File: config.mk
export PLATFORM = asap7
export DESIGN_NAME = arb_mux_flat
export DESIGN_NICKNAME = d
export VERILOG_FILES = /design/src/rtl/arb_mux_if.sv /design/src/rtl/arb_mux.sv /design/src/flat_wrapper.sv
export SDC_FILE = /design/constraint.sdc
export NUM_CORES = 1
export LEC_CHECK = 0
export ABC_AREA = 1
export BUFFER_PORTS_ARGS = -buffer_cell BUFx2_ASAP7_75t_R
export CAP_MARGIN = 30
export CELL_PAD_IN_SITES_DETAIL_PLACEMENT = 0
export CELL_PAD_IN_SITES_GLOBAL_PLACEMENT = 1
export CORE_MARGIN = 1
export CORE_UTILIZATION = 38
export CORNER = BC
export CTS_CLUSTER_DIAMETER = 10
export DETAILED_ROUTE_END_ITERATION = 10
export PLACE_DENSITY_LB_ADDON = 0.1
export SYNTH_ARGS = -nofsm -noshare
export SYNTH_HDL_FRONTEND = slang
export SYNTH_SLANG_ARGS = --single-unit
File: constraint.sdc
# times in ps, capacitances in fF
create_clock -name clk -period 310 [get_ports clk]
set_clock_uncertainty 15 [all_clocks]
set_input_delay 15.5 -clock clk [delete_from_list [all_inputs] [get_ports clk]]
set_output_delay 15.5 -clock clk [all_outputs]
set_load 5 [all_outputs]
File: src/rtl/arb_mux_if.sv
// arb_mux_if: handshake bundle between N producers, the arbitrating mux
// and a single consumer.
//
// Parameters: DATA_WIDTH, CHANNELS, SEL_WIDTH (must match the arb_mux instance).
// Signals:
//   in_data   packed producer data, channel i at [i*DATA_WIDTH +: DATA_WIDTH]
//   in_valid  per-channel request
//   in_ready  per-channel accept (at most one bit high)
//   in_lock   per-channel burst lock (only with ARB_MUX_LOCK_EN)
//   out_data  registered selected data
//   out_valid output register holds a beat
//   out_ready consumer accepts the beat
//   out_slct  index of the channel that produced out_data
// Modports: master = producer/consumer side, slave = arb_mux side.
// Optional feature macro: ARB_MUX_LOCK_EN adds in_lock.
interface arb_mux_if #(
    parameter int DATA_WIDTH = 32,
    parameter int CHANNELS   = 4,
    parameter int SEL_WIDTH  = 2
);
    logic [CHANNELS*DATA_WIDTH-1:0] in_data;
    logic [CHANNELS-1:0]            in_valid;
    logic [CHANNELS-1:0]            in_ready;
    logic [DATA_WIDTH-1:0]          out_data;
    logic                           out_valid;
    logic                           out_ready;
    logic [SEL_WIDTH-1:0]           out_slct;
`ifdef ARB_MUX_LOCK_EN
    logic [CHANNELS-1:0]            in_lock;

    modport master (
        output in_data, in_valid, in_lock, out_ready,
        input  in_ready, out_data, out_valid, out_slct
    );

    modport slave (
        input  in_data, in_valid, in_lock, out_ready,
        output in_ready, out_data, out_valid, out_slct
    );
`else
    modport master (
        output in_data, in_valid, out_ready,
        input  in_ready, out_data, out_valid, out_slct
    );

    modport slave (
        input  in_data, in_valid, out_ready,
        output in_ready, out_data, out_valid, out_slct
    );
`endif
endinterface

File: src/rtl/arb_mux.sv
// arb_mux: registered N-channel round-robin arbitrating multiplexer.
//
// Several valid/ready producers share one registered output port. A
// combinational round-robin arbiter picks the next channel starting after
// the last granted one; the winning beat is captured into the output
// register together with its channel index.
//
// Ports:
//   clk  rising-edge clock
//   rst  asynchronous active-high reset
//   bus  arb_mux_if.slave (in_data/in_valid/in_ready, out_data/out_valid/
//        out_ready/out_slct, and in_lock when ARB_MUX_LOCK_EN is defined)
//
// Optional feature macro: ARB_MUX_LOCK_EN. When defined, a channel that won
// the previous transfer and still asserts both in_lock and in_valid is
// granted again, bypassing round-robin (multi-beat bursts).
module arb_mux #(
    parameter int DATA_WIDTH = 32,
    parameter int CHANNELS   = 4,
    parameter int SEL_WIDTH  = 2
) (
    input logic     clk,
    input logic     rst,
    arb_mux_if.slave bus
);

    logic [SEL_WIDTH-1:0]  last_grant;
    logic [SEL_WIDTH-1:0]  grant_idx;
    logic [SEL_WIDTH-1:0]  cand;
    logic                  grant_any;
    logic                  load_ok;
    logic                  transfer;
    logic [CHANNELS-1:0]   ready_c;
    logic [DATA_WIDTH-1:0] sel_data;

    logic [DATA_WIDTH-1:0] data_q;
    logic [SEL_WIDTH-1:0]  slct_q;
    logic                  valid_q;

    assign load_ok = ~valid_q | bus.out_ready;

    // Walk candidates from farthest to nearest so the nearest valid channel
    // after last_grant is the one left standing.
    always_comb begin
        grant_any = 1'b0;
        grant_idx = '0;
        cand      = '0;
        for (int k = CHANNELS; k >= 1; k--) begin
            cand = SEL_WIDTH'((int'(last_grant) + k) % CHANNELS);
            if (bus.in_valid[cand]) begin
                grant_any = 1'b1;
                grant_idx = cand;
            end
        end
`ifdef ARB_MUX_LOCK_EN
        if (bus.in_lock[last_grant] && bus.in_valid[last_grant]) begin
            grant_any = 1'b1;
            grant_idx = last_grant;
        end
`endif
        // Nothing may be accepted while reset is held.
        if (rst) begin
            grant_any = 1'b0;
        end
    end

    assign transfer = grant_any & load_ok;
    assign sel_data = bus.in_data[int'(grant_idx)*DATA_WIDTH +: DATA_WIDTH];

    always_comb begin
        ready_c = '0;
        if (transfer) begin
            ready_c[grant_idx] = 1'b1;
        end
    end

    always_ff @(posedge clk or posedge rst) begin
        if (rst) begin
            valid_q    <= 1'b0;
            data_q     <= '0;
            slct_q     <= '0;
            last_grant <= SEL_WIDTH'(CHANNELS - 1);
        end else if (transfer) begin
            // A new beat overwrites any beat being consumed this same edge.
            valid_q    <= 1'b1;
            data_q     <= sel_data;
            slct_q     <= grant_idx;
            last_grant <= grant_idx;
        end else if (bus.out_ready) begin
            valid_q    <= 1'b0;
        end
    end

    assign bus.in_ready  = ready_c;
    assign bus.out_data  = data_q;
    assign bus.out_slct  = slct_q;
    assign bus.out_valid = valid_q;

endmodule
File: src/flat_wrapper.sv
// flat-port wrapper written by rule: the top's interface ports become plain ports
module arb_mux_flat 
#(
    parameter int DATA_WIDTH = 32,
    parameter int CHANNELS   = 4,
    parameter int SEL_WIDTH  = 2
)
  (clk, rst, bus_in_data, bus_in_valid, bus_out_ready, bus_in_ready, bus_out_data, bus_out_valid, bus_out_slct);
  arb_mux_if #(.DATA_WIDTH(DATA_WIDTH), .CHANNELS(CHANNELS), .SEL_WIDTH(SEL_WIDTH)) bus_i ();
  input logic clk;
  input logic rst;
  input wire logic [$bits(bus_i.in_data)-1:0] bus_in_data;
  input wire logic [$bits(bus_i.in_valid)-1:0] bus_in_valid;
  input wire logic [$bits(bus_i.out_ready)-1:0] bus_out_ready;
  output wire logic [$bits(bus_i.in_ready)-1:0] bus_in_ready;
  output wire logic [$bits(bus_i.out_data)-1:0] bus_out_data;
  output wire logic [$bits(bus_i.out_valid)-1:0] bus_out_valid;
  output wire logic [$bits(bus_i.out_slct)-1:0] bus_out_slct;
  assign bus_i.in_data = bus_in_data;
  assign bus_i.in_valid = bus_in_valid;
  assign bus_i.out_ready = bus_out_ready;
  assign bus_in_ready = bus_i.in_ready;
  assign bus_out_data = bus_i.out_data;
  assign bus_out_valid = bus_i.out_valid;
  assign bus_out_slct = bus_i.out_slct;
  arb_mux #(.DATA_WIDTH(DATA_WIDTH), .CHANNELS(CHANNELS), .SEL_WIDTH(SEL_WIDTH)) u_core (.clk(clk), .rst(rst), .bus(bus_i));
endmodule
# Word level (Yosys, flattened, before mapping)
# Index checks and enable logic that the tools add are counted.
# word_totals
wordCells	42
reg_bits	37
output_inout_bits	39
inputBits	135
# classes
bitwise	3
add_sub_neg	4
magnitude_cmp	6
n_mux	22
n_reduce_logical	2
n_shift	1
# ops
operator	count
$shiftx A128 B8 Y32	1
$lt A2 B3 Y1 const B	5
$mux W1	12
$bmux W1 S2	4
$mux W2	4
$add A2 B1 Y2 const B	2
$add A2 B2 Y2 const B	2
$mux W4	1
$demux W1 S2	1
$ge A2 B1 Y1 const B	1
$reduce_bool A2 Y1	1
$and A1 B1 Y1	1
$logic_and A1 B1 Y1	1
$not A1 Y1	1
$or A1 B1 Y1	1

# Depth between registers and ports, before layout
# Gate-level depths: netlist (run 1).
# logic_depth
depth_word	12
mapped_depth	14
ltp_nobuf	12

# Least setup slack after synthesis (run 1)
# No wires, ideal clock.
# synth_path
path_type	reg-to-output
startpoint	register u_core.last_grant[0]
endpoint	output bus_in_ready[1]
n_path_buf	2
path_stages_with_launch	12
arrival_time_ps	243.8
t_required_ps	279.5
path_slack_ps	35.7
cell_sequence	DFFASRHQNx1 -> BUFx6f -> XOR2x2 -> INVx2 -> NOR2x1 -> NOR2x1 -> OAI21x1 -> NOR2x2 -> NOR2x2 -> NOR2x2 -> BUFx3 -> AND2x2
# synth_via
elab_chain_cells	12
word_cells_on_any_way	28
cone_classes	add/sub (4); order compare (2); mux (20); bitwise (1); reduce/logical (1)
# synth_rtl
element	line_no	source
start, declared	arb_mux.sv:27	logic [SEL_WIDTH-1:0] last_grant;
start signal, assigned	arb_mux.sv:82	last_grant <= SEL_WIDTH'(CHANNELS - 1);
start signal, assigned	arb_mux.sv:88	last_grant <= grant_idx;
$add A2 B1 Y2	arb_mux.sv:49	cand = SEL_WIDTH'((int'(last_grant) + k) % CHANNELS);
$bmux W1 S2	arb_mux.sv:50	if (bus.in_valid[cand]) begin
$mux W1 (not written as such)	arb_mux.sv:50	
$mux W2 (4 in a row)	arb_mux.sv:50	
$lt A2 B3 Y1 (not written as such) or $ge A2 B1 Y1 (tied branches)	arb_mux.sv:73	ready_c[grant_idx] = 1'b1;
$logic_and A1 B1 Y1 (not written as such)	arb_mux.sv:73	
$mux W1 (not written as such)	arb_mux.sv:73	
$demux W1 S2	arb_mux.sv:73	
$mux W4 *	arb_mux.sv:72	if (transfer) begin
end, declared	flat_wrapper.sv:15	output wire logic [$bits(bus_i.in_ready)-1:0] bus_in_ready;
# Every way passes the cells marked *; elsewhere a longest branch is shown, timed or not. The select of a mux whose other input is x is not followed.

# Worst setup path in the final report (run 1)
# layout_path
startpoint	register u_core.last_grant[0]
endpoint	register u_core.data_q[12], in the netlist u_core.bus.out_data[12]
# layout_via
elab_chain_cells	9
word_cells_on_any_way	23
cone_classes	add/sub (4); shift (1); mux (17); bitwise (1)
# layout_rtl
element	line_no	source
branches (longest 9 deep; another with $add A2 B1 Y2)	-	
end signal, assigned	arb_mux.sv:86	data_q <= sel_data;
end, declared	arb_mux.sv:36	logic [DATA_WIDTH-1:0] data_q;
# Several ways; the timed one is not identified. The select of a mux whose other input is x is not followed.
# A chain may end at the register's enable or synchronous reset.

==> reports/results.txt, run 1 <==
Status - complete, but fails checks
Failing checks - negative setup slack
Drc violations - 0
CP peak stage delay - 54 ps
Fillers - 815
Worst path arrival time - 325 ps
CP max-delay cell - DFFASRHQNx1
Clock tree from TritonCTS - built
HPWL after DPL - 1.223 mm
Warnings from Yosys - 1
Syn Std Cell Area - 55.49 um2
Max-slew violations - 0
Area Overhead vs Synth - 71.47%
Total CTS buffers - 5
Initial Utilization - 0.3879
Global-route wire length before repair - 2.761 mm
Routed vias/inst - 6.062
Post-synthesis area per instance - 0.1183 um2
RSZ-0062 raised after global routing - true
Crit end category - flip-flop
CP Class - reg -> reg
Top Family by Delay on Critical Path - buffers and inverters
M2 WL - 630 um
Worst-Skew Late Latency - 43 ps
Setup violators final - 1
Hold crit path type - in -> reg
Per-cell routed wire length - 1.786 um
Die area - 198.4 um2
Clock transition at path regs - 17 ps
Antenna Cells - 0
GRT Total Usage - 0.1090
Buffers on Ports - 173
Largest net degree at the start of global routing - 38
Longest Clk Path Bufs - 2
CTS Root Buffer Type - BUFx4
Final Wtd Congestion - 0.5628
Detailed Routing Iterations Pass 1 - 2
Period utilisation layout - 1.001
CP bufs+invs - 5
Crit path time final - 310.4 ps
Commonest non-fill, non-tap cell in the layout - BUFx2
Multi-input logic area - 36.22 um2
Maxcap violations - 0
# rows - 44
Reg area - 14.03 um2
Post-synthesis register bit count - 37
Share of layout cells above drive strength 1 - 0.5424
Critical Path Start Type - flip-flop
Cell area after layout - 95.15 um2
DRT Wirelength - 1.863 mm
Starting DRT DRC Count - 70
Total number of vias - 6323
CP max FO - 20
CTS Sinks - 37
Worst-Margin Slew - 109.3 ps
Synth cell types - 22
Placed instance area - 71.46 um2
Cells along the critical path - BUFx6f -> XOR2x2 -> INVx3 -> NOR2x2 -> NOR2x2 -> OAI21x1 -> BUFx3 -> NOR2x2 -> BUFx5 -> OAI21x1 -> AOI21x1 -> BUFx2 -> OAI21x1 -> NAND2x1
Antenna-violating nets left - 0
Nets - 1089
Final hold violations - 0
# IOs - 174
Core area - 143.1 um2
Die Wd - 14.08 um
Fmax - 3.221 GHz
Most frequent cells in the layout - BUFx2, OAI21x1, AOI21x1, INVx1, NAND2x1
DIE HEIGHT - 14.08 um
H-tree levels - 2
Critical path required time - 325 ps
Register area share after synthesis - 0.2528
Slew HR - 0.6585
Vias in the first global route - 5815
Final setup margin - -0.4238 ps
Total grt overflow - 0
M4 wire len - 206 um
M3 wire len - 942 um
Mapped Cells - 469
==> cell families (layout without fill, tap and decap cells) <==
family / after synthesis / in the layout / share of synthesized area
DFF: 37 / 37 / 0.2528
buffers and inverters: 102 / 552 / 0.1085
and+or+nand+nor: 94 / 94 / 0.1561
other: 1 / 37 / 0.0007882
xor gates and xnor gates: 1 / 1 / 0.002890
AOI/OAI and AO/OA: 234 / 234 / 0.4790
==> metrics by stage <==
stage            util  hold WS (ps)  instances  setup WS, ps  setup TNS (ps)
6_report       0.6651         4.808       1043       -0.4238         -0.4238
4_1_cts        0.5927        -17.06        921       0.01327               0
3_5_place_dp   0.4995         9.417        749         16.57               0
2_1_floorplan       -        -3.837        505         35.75               0
3_3_place_gp   0.4995         9.279        749         21.91               0
5_1_grt        0.6651         4.550       1043        -8.289          -122.1
==> layout make-up <==
class | count | share of cell area
Multi-Input combinational cell | 329 | 0.3806
Tap cell | 88 | 0.02697
Inverter | 62 | 0.02957
Timing Repair Buffer | 482 | 0.3907
Sequential cell | 37 | 0.1474
Clock buffer | 8 | 0.007662
Tie cell | 37 | 0.01701
==> tightest hold or removal path, stage by stage <==
cell	delay (ps)
BUFx2	10
BUFx2	13
OAI21x1	5
AOI21x1	6
BUFx2	13
OAI21x1	8
NAND2x1	5
==> per-layer routing <==
metal / track usage / vias to the layer above / share of wire
M2: 0.2338 / 3314 / 0.34
M5: 0.03105 / 0 / 0.045
M7: 0 / - / 0
M1: - / 2475 / -
M6: 0 / 0 / 0
M3: 0.2224 / 446 / 0.51
M4: 0.04310 / 88 / 0.11
==> final timing paths <==
check,from,slack [ps],depth (start not counted),endpoint
worst min register to register,u_core.bus.out_data[13]$_DFFE_PP0P_,33,2,u_core.bus.out_data[13]$_DFFE_PP0P_
min in group asynchronous,rst,9,5,u_core.bus.out_data[20]$_DFFE_PP0P_
worst min-delay path,bus_in_data[110],5,7,u_core.bus.out_data[14]$_DFFE_PP0P_
max in group asynchronous,rst,219,5,u_core.last_grant[1]$_DFFE_PP1P_
worst max-delay path,u_core.last_grant[0]$_DFFE_PP1P_,-0.4,14,u_core.bus.out_data[12]$_DFFE_PP0P_
worst max register to register,u_core.last_grant[0]$_DFFE_PP1P_,-0.4,14,u_core.bus.out_data[12]$_DFFE_PP0P_
==> cells in the mapped netlist, drive strengths merged <==
cell	count	area share
BUF	40	0.059
OAI21	127	0.27
NOR2	43	0.074
XOR2	1	0.0029
DFFASRHQN	37	0.25
AOI21	82	0.17
OR4	1	0.0018
OA21	1	0.0018
AND3	2	0.0032
INV	62	0.050
AO21	24	0.038
AND2	4	0.0063
NAND3	1	0.0029
NAND2	43	0.068
TIEHI	1	0.00079
==> flip-flops by register name (all words and copies together) (netlist names) <==
| register | cells |
|---|---|
| u_core.bus.out_slct | 2 |
| u_core.bus.out_data | 32 |
| u_core.bus.out_valid | 1 |
| u_core.last_grant | 2 |
==> what timing repair did <==
action,in CTS,in global routing
setup endpoints to repair,4,36
hold endpoints to repair,68,35
hold buffers,155,109
cloned,0,0
pin swaps,5,9
resized for setup,12,30
setup buffers,9,19
Power of run 1 is left out: the tool's default activity adds up to more than one toggle a clock period on the data nets, which glitch-free logic cannot reach.
==> run 2: changes to the inputs <==
--- a/config.mk
+++ b/config.mk
@@ -5,13 +5,12 @@
 export SDC_FILE = /design/constraint.sdc
 export NUM_CORES = 1
 export LEC_CHECK = 0
-export ABC_AREA = 1
 export BUFFER_PORTS_ARGS = -buffer_cell BUFx2_ASAP7_75t_R
 export CAP_MARGIN = 30
-export CELL_PAD_IN_SITES_DETAIL_PLACEMENT = 0
+export CELL_PAD_IN_SITES_DETAIL_PLACEMENT = 1
 export CELL_PAD_IN_SITES_GLOBAL_PLACEMENT = 1
 export CORE_MARGIN = 1
-export CORE_UTILIZATION = 38
+export CORE_UTILIZATION = 35
 export CORNER = BC
 export CTS_CLUSTER_DIAMETER = 10
 export DETAILED_ROUTE_END_ITERATION = 10
==> reports/results.txt, run 2 <==
Placed instance area - 56.22 um2 (-21%)
Buffers on Ports - 173 (unchanged)
Critical path required time - 326 ps (about the same)
M2 GRT Util - 0.2100 (-0.02381)
Worst Setup EP - u_core.bus.out_data[14]$_DFFE_PP0P_
# rows - 40 (-9.1%)
Commonest non-fill, non-tap cell in the layout - BUFx2
Slew HR - 0.6842 (+0.02562)
RR Startpoint - u_core.last_grant[1]$_DFFE_PP1P_
Period utilisation layout - 0.9570 (-0.04436)
Count leader, synth - INVx1
Largest net degree at the start of global routing - 39 (+2.6%)
Die Wd - 12.88 um (-8.5%)
Final hold violations - 6 (+6)
CP most frequent cell - BUFx2
Final setup margin - 13.33 ps (+13.75 ps)
Clock tree from TritonCTS - built
Synth area leaders - DFFASRHQNx1, AO221x1, AND4x1
CP peak stage delay - 58 ps (+3 ps)
Antenna-violating nets left - 0 (unchanged)
Critical Path Start Type - flip-flop
Stages on the worst setup path - 8 (-6)
CP max FO - 19 (-5.0%)
Final Wtd Congestion - 0.5333 (-5.2%)
Worst r2r path cells - 8 (-6)
Area Overhead vs Synth - 60.29%
CP max-delay cell - AND3x1
Cell area after layout - 66.44 um2 (-30%)
Register area share after synthesis - 0.3384 (+0.08562)
R2r setup slk - 13 ps (+14 ps)
Top Family by Delay on Critical Path - compound AO/OA/AOI/OAI gates
Most frequent cells in the layout - BUFx2, INVx1, DFFASRHQNx1, TIEHIx1
Dpl cells - 577 (-23%)
Vias in the first global route - 4734 (-19%)
Top cells by count, synth - INVx1, DFFASRHQNx1, AND4x1, AO221x1
Warnings from Yosys - 1 (unchanged)
Synth Flop Type - DFFASRHQNx1
Nets - 767 (-30%)
Crit end category - flip-flop
CTS Root Buffer Type - BUFx4
Hold crit path type - in -> async
Status - complete, but fails checks
Place WS - 39.64 ps (+23.07 ps)
Worst-Margin Slew - 101.1 ps (-8.197 ps)
Final std cells w/o fill - 713 (-32%)
Gr busiest metal - M3
CTS Sinks - 37 (unchanged)
Setup violators final - 0 (-1)
RSZ-0062 raised after global routing - false
Mapped Cells - 306 (-35%)
Syn Std Cell Area - 41.45 um2 (-25%)
Detailed Routing Iterations Pass 1 - 4 (+2)
DRT Wirelength - 1.426 mm (-23%)
Max reg flops - 32 (unchanged)
Worst-Skew Late Latency - 42 ps (about the same)
Post-synthesis register bit count - 37 (unchanged)
RR Endpoint - u_core.bus.out_data[14]$_DFFE_PP0P_
Failing checks - negative hold slack
Leakage - 33.97 nW
Longest Clk Path Bufs - 2 (unchanged)
Drc violations - 0 (unchanged)
Total CTS buffers - 5 (unchanged)
CP Class - reg -> reg
Max-slew violations - 0 (unchanged)
Total negative slack - 0 ps (+0.4238 ps)
Core area - 117.2 um2 (-18%)
Antenna Cells - 0 (unchanged)
Initial Utilization - 0.3536 (-0.03428)
GRT M3 Usage - 0.2129 (-0.009461)
# IOs - 174 (unchanged)
Cells along the critical path - OA21x2 -> OAI21x1 -> BUFx3 -> AND3x1 -> AO221x1 -> BUFx2 -> OA22x2 -> BUFx2
Cell Pwr Density - 15220 nW/um2
Per-cell routed wire length - 2.000 um (+12%)
Global-route wire length before repair - 2.183 mm (-21%)
Worst path arrival time - 312 ps (-13 ps)
Crit path time final - 296.7 ps (-13.75 ps)
Area leader, netlist - DFFASRHQNx1
Routed vias/inst - 6.456 (+6.5%)
Die area - 165.9 um2 (-16%)
Starting DRT DRC Count - 98 (+40%)
Worst VDD drop - 0.005480 V
Hold slack - -1.705 ps (-6.513 ps)
Total grt overflow - 0 (unchanged)
Share of layout cells above drive strength 1 - 0.6256 (+0.08318)
Post-synthesis area per instance - 0.1355 um2 (+14%)
Synth cell types - 27 (+23%)
CP bufs+invs - 3 (-2)
Clock transition at path regs - 18 ps (about the same)
GRT Total Usage - 0.1031 (-0.005882)
Worst Setup SP - u_core.last_grant[1]$_DFFE_PP1P_
GR Util M4 - 0.03988 (-0.003216)
DIE HEIGHT - 12.88 um (-8.5%)
Ys async rst share - 1.000 (unchanged)
H-tree levels - 2 (unchanged)
Total number of vias - 4603 (-27%)
HPWL after DPL - 1.008 mm (-18%)
Maxcap violations - 0 (unchanged)
Fmax - 3.371 GHz (+4.6%)
Share of the synthesized area in the top cell type - 0.3384 (+0.07143)
run 2: timing repair:
item	in CTS	in global routing
gates resized for setup	0	1
setup buffers	0	0
hold endpoints to repair	68	8
endpoints found under the setup margin	0	1
hold buffers	118	10
run 2: layout make-up:
type                       instances  area (um2)
clock buffer                       7      0.7582
inverter                          43       1.895
timing repair buffer             312       22.91
tap                               80       2.333
multi-input combinational        196       22.83
clock inverter                     1     0.07290
fill                             963       50.78
sequential                        37       14.03
tie                               37       1.618
run 2: metal layers:
metal  part of all wire  routed length (um)  up-vias
M7                    0                   0        -
M6                    0                   0        0
M5                0.065                  92        0
M4                 0.11                 159      121
M3                 0.48                 687      341
M2                 0.34                 487     2389
M1                    -                   -     1752
run 2: worst reg2reg max path, stage by stage, from the launching register on:
cell and delay, ps:
DFFASRHQNx1 56, OA21x2 25, OAI21x1 25, BUFx3 26, AND3x1 59, AO221x1 37, BUFx2 14, OA22x2 16
BUFx2 13
run 2: stage by stage:
step	total power, mW	hold WS, ps	util
after floorplan	0.6877	8.511	-
after global placement	0.7936	21.69	0.4796
after detailed placement	0.7976	23.26	0.4796
after CTS	1.003	-5.852	0.5601
after global routing	1.045	0.1181	0.5668
final	1.011	-1.705	0.5668
run 2: kinds of logic (layout without fill, tap and decap cells):
logic type | count (synthesis) | in the layout | share of synthesized area
other | 1 | 37 | 0.001055
AOI/OAI and AO/OA | 104 | 104 | 0.3437
DFF | 37 | 37 | 0.3384
and+or+nand+nor | 92 | 92 | 0.2058
buffers and inverters | 72 | 363 | 0.1112
run 2: worst min-delay path by stage:
| stage | start | end | slack (ps) |
|---|---|---|---|
| floorplan | bus_out_ready | u_core.bus.out_valid$_DFFE_PP0P_ | 9 |
| global placement | bus_out_ready | u_core.bus.out_valid$_DFFE_PP0P_ | 22 |
| detailed placement | bus_out_ready | u_core.bus.out_valid$_DFFE_PP0P_ | 23 |
| CTS | bus_in_data[88] | u_core.bus.out_data[24]$_DFFE_PP0P_ | -6 |
| global route | bus_in_data[18] | u_core.bus.out_data[18]$_DFFE_PP0P_ | 0.1 |
| finish | rst | u_core.bus.out_data[23]$_DFFE_PP0P_ | -2 |
run 2: report_power, final:
| group | total [mW] | switching, mW | internal, mW | leakage (nW) |
|---|---|---|---|---|
| logic | 0.623 | 0.317 | 0.305 | 28.9 |
| clock network | 0.125 | 0.0663 | 0.0590 | 0.625 |
| registers | 0.263 | 0.0211 | 0.242 | 4.49 |
Note: power is estimated with default switching activity, not from simulation.
==> run 3: changes to the inputs <==
==> config.mk (replaced) <==
export PLATFORM = asap7
export DESIGN_NAME = arb_mux_flat
export DESIGN_NICKNAME = d
export VERILOG_FILES = /design/src/rtl/arb_mux_if.sv /design/src/rtl/arb_mux.sv /design/src/flat_wrapper.sv
export SDC_FILE = /design/constraint.sdc
export NUM_CORES = 1
export LEC_CHECK = 0
export BUFFER_PORTS_ARGS = -buffer_cell BUFx2_ASAP7_75t_R
export CAP_MARGIN = 30
export CORE_MARGIN = 1
export CORE_UTILIZATION = 47
export CORNER = BC
export DETAILED_ROUTE_END_ITERATION = 10
export PLACE_DENSITY_LB_ADDON = 0.08
export SYNTH_ARGS = -nofsm -noshare
export SYNTH_HDL_FRONTEND = slang
export SYNTH_SLANG_ARGS = --single-unit
==> reports/results.txt, run 3 (same netlist as run 2, synthesis figures left out) <==
Status - complete, no violations
Setup violators final - 0 (unchanged)
RSZ-0062 raised after global routing - false
Global-route wire length before repair - 1.981 mm (-9.3%)
Crit end category - flip-flop
Clock transition at path regs - 24 ps (+6 ps)
Clock tree from TritonCTS - built
Share of layout cells above drive strength 1 - 0.6149 (-0.01071)
Largest net degree at the start of global routing - 39 (unchanged)
CTS-repair resized insts - 0 (unchanged)
RR Endpoint - u_core.bus.out_data[22]$_DFFE_PP0P_
Hold EP - u_core.bus.out_data[25]$_DFFE_PP0P_
Worst-Skew Late Latency - 39 ps (-3 ps)
Worst path arrival time - 296 ps (-16 ps)
Area Overhead vs Synth - 56.03%
Longest Clk Path Bufs - 2 (unchanged)
Tot Pwr - 0.9613 mW (-4.9%)
Maxcap violations - 0 (unchanged)
# IOs - 174 (unchanged)
Critical path required time - 322 ps (-4 ps)
GRT Total Usage - 0.1202 (+0.01708)
CP Class - reg -> reg
Critical Path Start Type - flip-flop
Most frequent cells in the layout - BUFx2, INVx1, DFFASRHQNx1, TIEHIx1
Crit path time final - 284.4 ps (-12.29 ps)
Initial Utilization - 0.4833 (+0.1297)
Core area - 85.76 um2 (-27%)
Final hold violations - 0 (-6)
CTS Sinks - 37 (unchanged)
CTS Root Buffer Type - BUFx2
Fmax - 3.516 GHz (+4.3%)
Buffers on Ports - 173 (unchanged)
Final Wtd Congestion - 0.5473 (+2.6%)
RR Startpoint - u_core.last_grant[1]$_DFFE_PP1P_
Antenna-violating nets left - 0 (unchanged)
Period utilisation layout - 0.9173 (-0.03966)
R2r setup slk - 26 ps (+12 ps)
Per-cell routed wire length - 1.834 um (-8.3%)
Worst-Margin Slew - 97.11 ps (-3.957 ps)
Hold crit path type - in -> reg
Die area - 129.8 um2 (-22%)
Antenna Cells - 0 (unchanged)
DIE HEIGHT - 11.39 um (-12%)
Cells along the critical path - INVx2 -> AO32x1 -> AOI21x1 -> AND3x1 -> AO221x1 -> BUFx2 -> OA22x2 -> BUFx2
DRT Wirelength - 1.258 mm (-12%)
CP most frequent cell - BUFx2
Post-CTS setup buffers - 0 (unchanged)
H-tree levels - 2 (unchanged)
HPWL after DPL - 890.2 um (-12%)
Total grt overflow - 0 (unchanged)
Total number of vias - 4507 (-2.1%)
Worst r2r path cells - 8 (unchanged)
CP peak stage delay - 59 ps (+2 ps)
Worst VDD drop - 0.004051 V (-26%)
Max-slew violations - 0 (unchanged)
# hold bufs at CTS - 113 (-4.2%)
# rows - 34 (-15%)
Nets - 752 (-2.0%)
Max reg flops - 32 (unchanged)
Total negative slack - 0 ps (unchanged)
CP max FO - 19 (unchanged)
Vias in the first global route - 4553 (-3.8%)
Drc violations - 0 (unchanged)
Detailed Routing Iterations Pass 1 - 4 (unchanged)
Leakage - 32.91 nW (-3.1%)
Cell Pwr Density - 14860 nW/um2 (-2.4%)
Routed vias/inst - 6.570 (+1.8%)
Starting DRT DRC Count - 129 (+32%)
Slew HR - 0.6965 (+0.01237)
HP Start - bus_in_data[25]
Total CTS buffers - 5 (unchanged)
Die Wd - 11.39 um (-12%)
WHS Path Cells - 4
CP max-delay cell - AND3x1
Commonest non-fill, non-tap cell in the layout - BUFx2
## run 3: cell count changes in the layout (fill, tap and decap cells not counted), sizes merged
cell	previous run	this run
BUF	319	305
INV	44	43
## run 3: how the worst max path moves through the flow
stage	startpoint	endpoint	slack, ps	cells past startpoint
after floorplan	rst	bus_in_ready[0]	51	5
final	u_core.last_grant[1]$_DFFE_PP1P_	u_core.bus.out_data[22]$_DFFE_PP0P_	26	8
after CTS	u_core.last_grant[1]$_DFFE_PP1P_	u_core.bus.out_data[1]$_DFFE_PP0P_	28	8
after detailed placement	u_core.last_grant[1]$_DFFE_PP1P_	u_core.bus.out_data[26]$_DFFE_PP0P_	55	6
after global placement	u_core.last_grant[1]$_DFFE_PP1P_	u_core.bus.out_data[1]$_DFFE_PP0P_	57	5
after global routing	u_core.last_grant[1]$_DFFE_PP1P_	u_core.bus.out_data[22]$_DFFE_PP0P_	18	8
## run 3: cell type report
type | count | area [um2]
Clock buffer | 8 | 0.5832
Fill cell | 486 | 21.08
Inverter | 43 | 1.895
Multi-Input combinational cell | 196 | 22.77
Sequential cell | 37 | 14.03
Tap cell | 68 | 1.983
Tie cell | 37 | 1.618
Timing Repair Buffer | 297 | 21.80
## run 3: per-layer routing
metal / vias to the layer above / routed length (um) / GRT usage
M1: 1722 / - / -
M2: 2308 / 376 / 0.2433
M3: 365 / 593 / 0.2423
M4: 112 / 179 / 0.04312
M5: 0 / 109 / 0.06093
M6: 0 / 0 / 0
M7: - / 0 / 0
## run 3: metrics by stage
step | util | std cells | area (um2) | setup WS, ps | hold slack (ps)
after global routing | 0.7542 | 686 | 64.68 | 17.59 | 1.079
final | 0.7542 | 686 | 64.68 | 25.62 | 3.100
after CTS | 0.7533 | 685 | 64.60 | 28.34 | 1.309
after detailed placement | 0.6505 | 564 | 55.78 | 55.48 | 22.54
after global placement | 0.6505 | 564 | 55.78 | 56.87 | 21.38
after floorplan | - | 342 | 43.03 | 50.50 | 8.511
## run 3: report_power, final
group | internal, mW | switching (mW) | total [mW]
registers | 0.242 | 0.0211 | 0.263
clock network | 0.0340 | 0.0581 | 0.0922
logic | 0.297 | 0.310 | 0.606
## run 3: worst max-delay path: cells and delay by family (launching register included)
| kind | cells | cell delay [ps] |
|---|---|---|
| AO/OA/AOI/OAI | 4 | 94 |
| buffers and inverters | 3 | 44 |
| flip-flops | 1 | 57 |
| AND/OR/NAND/NOR | 1 | 59 |
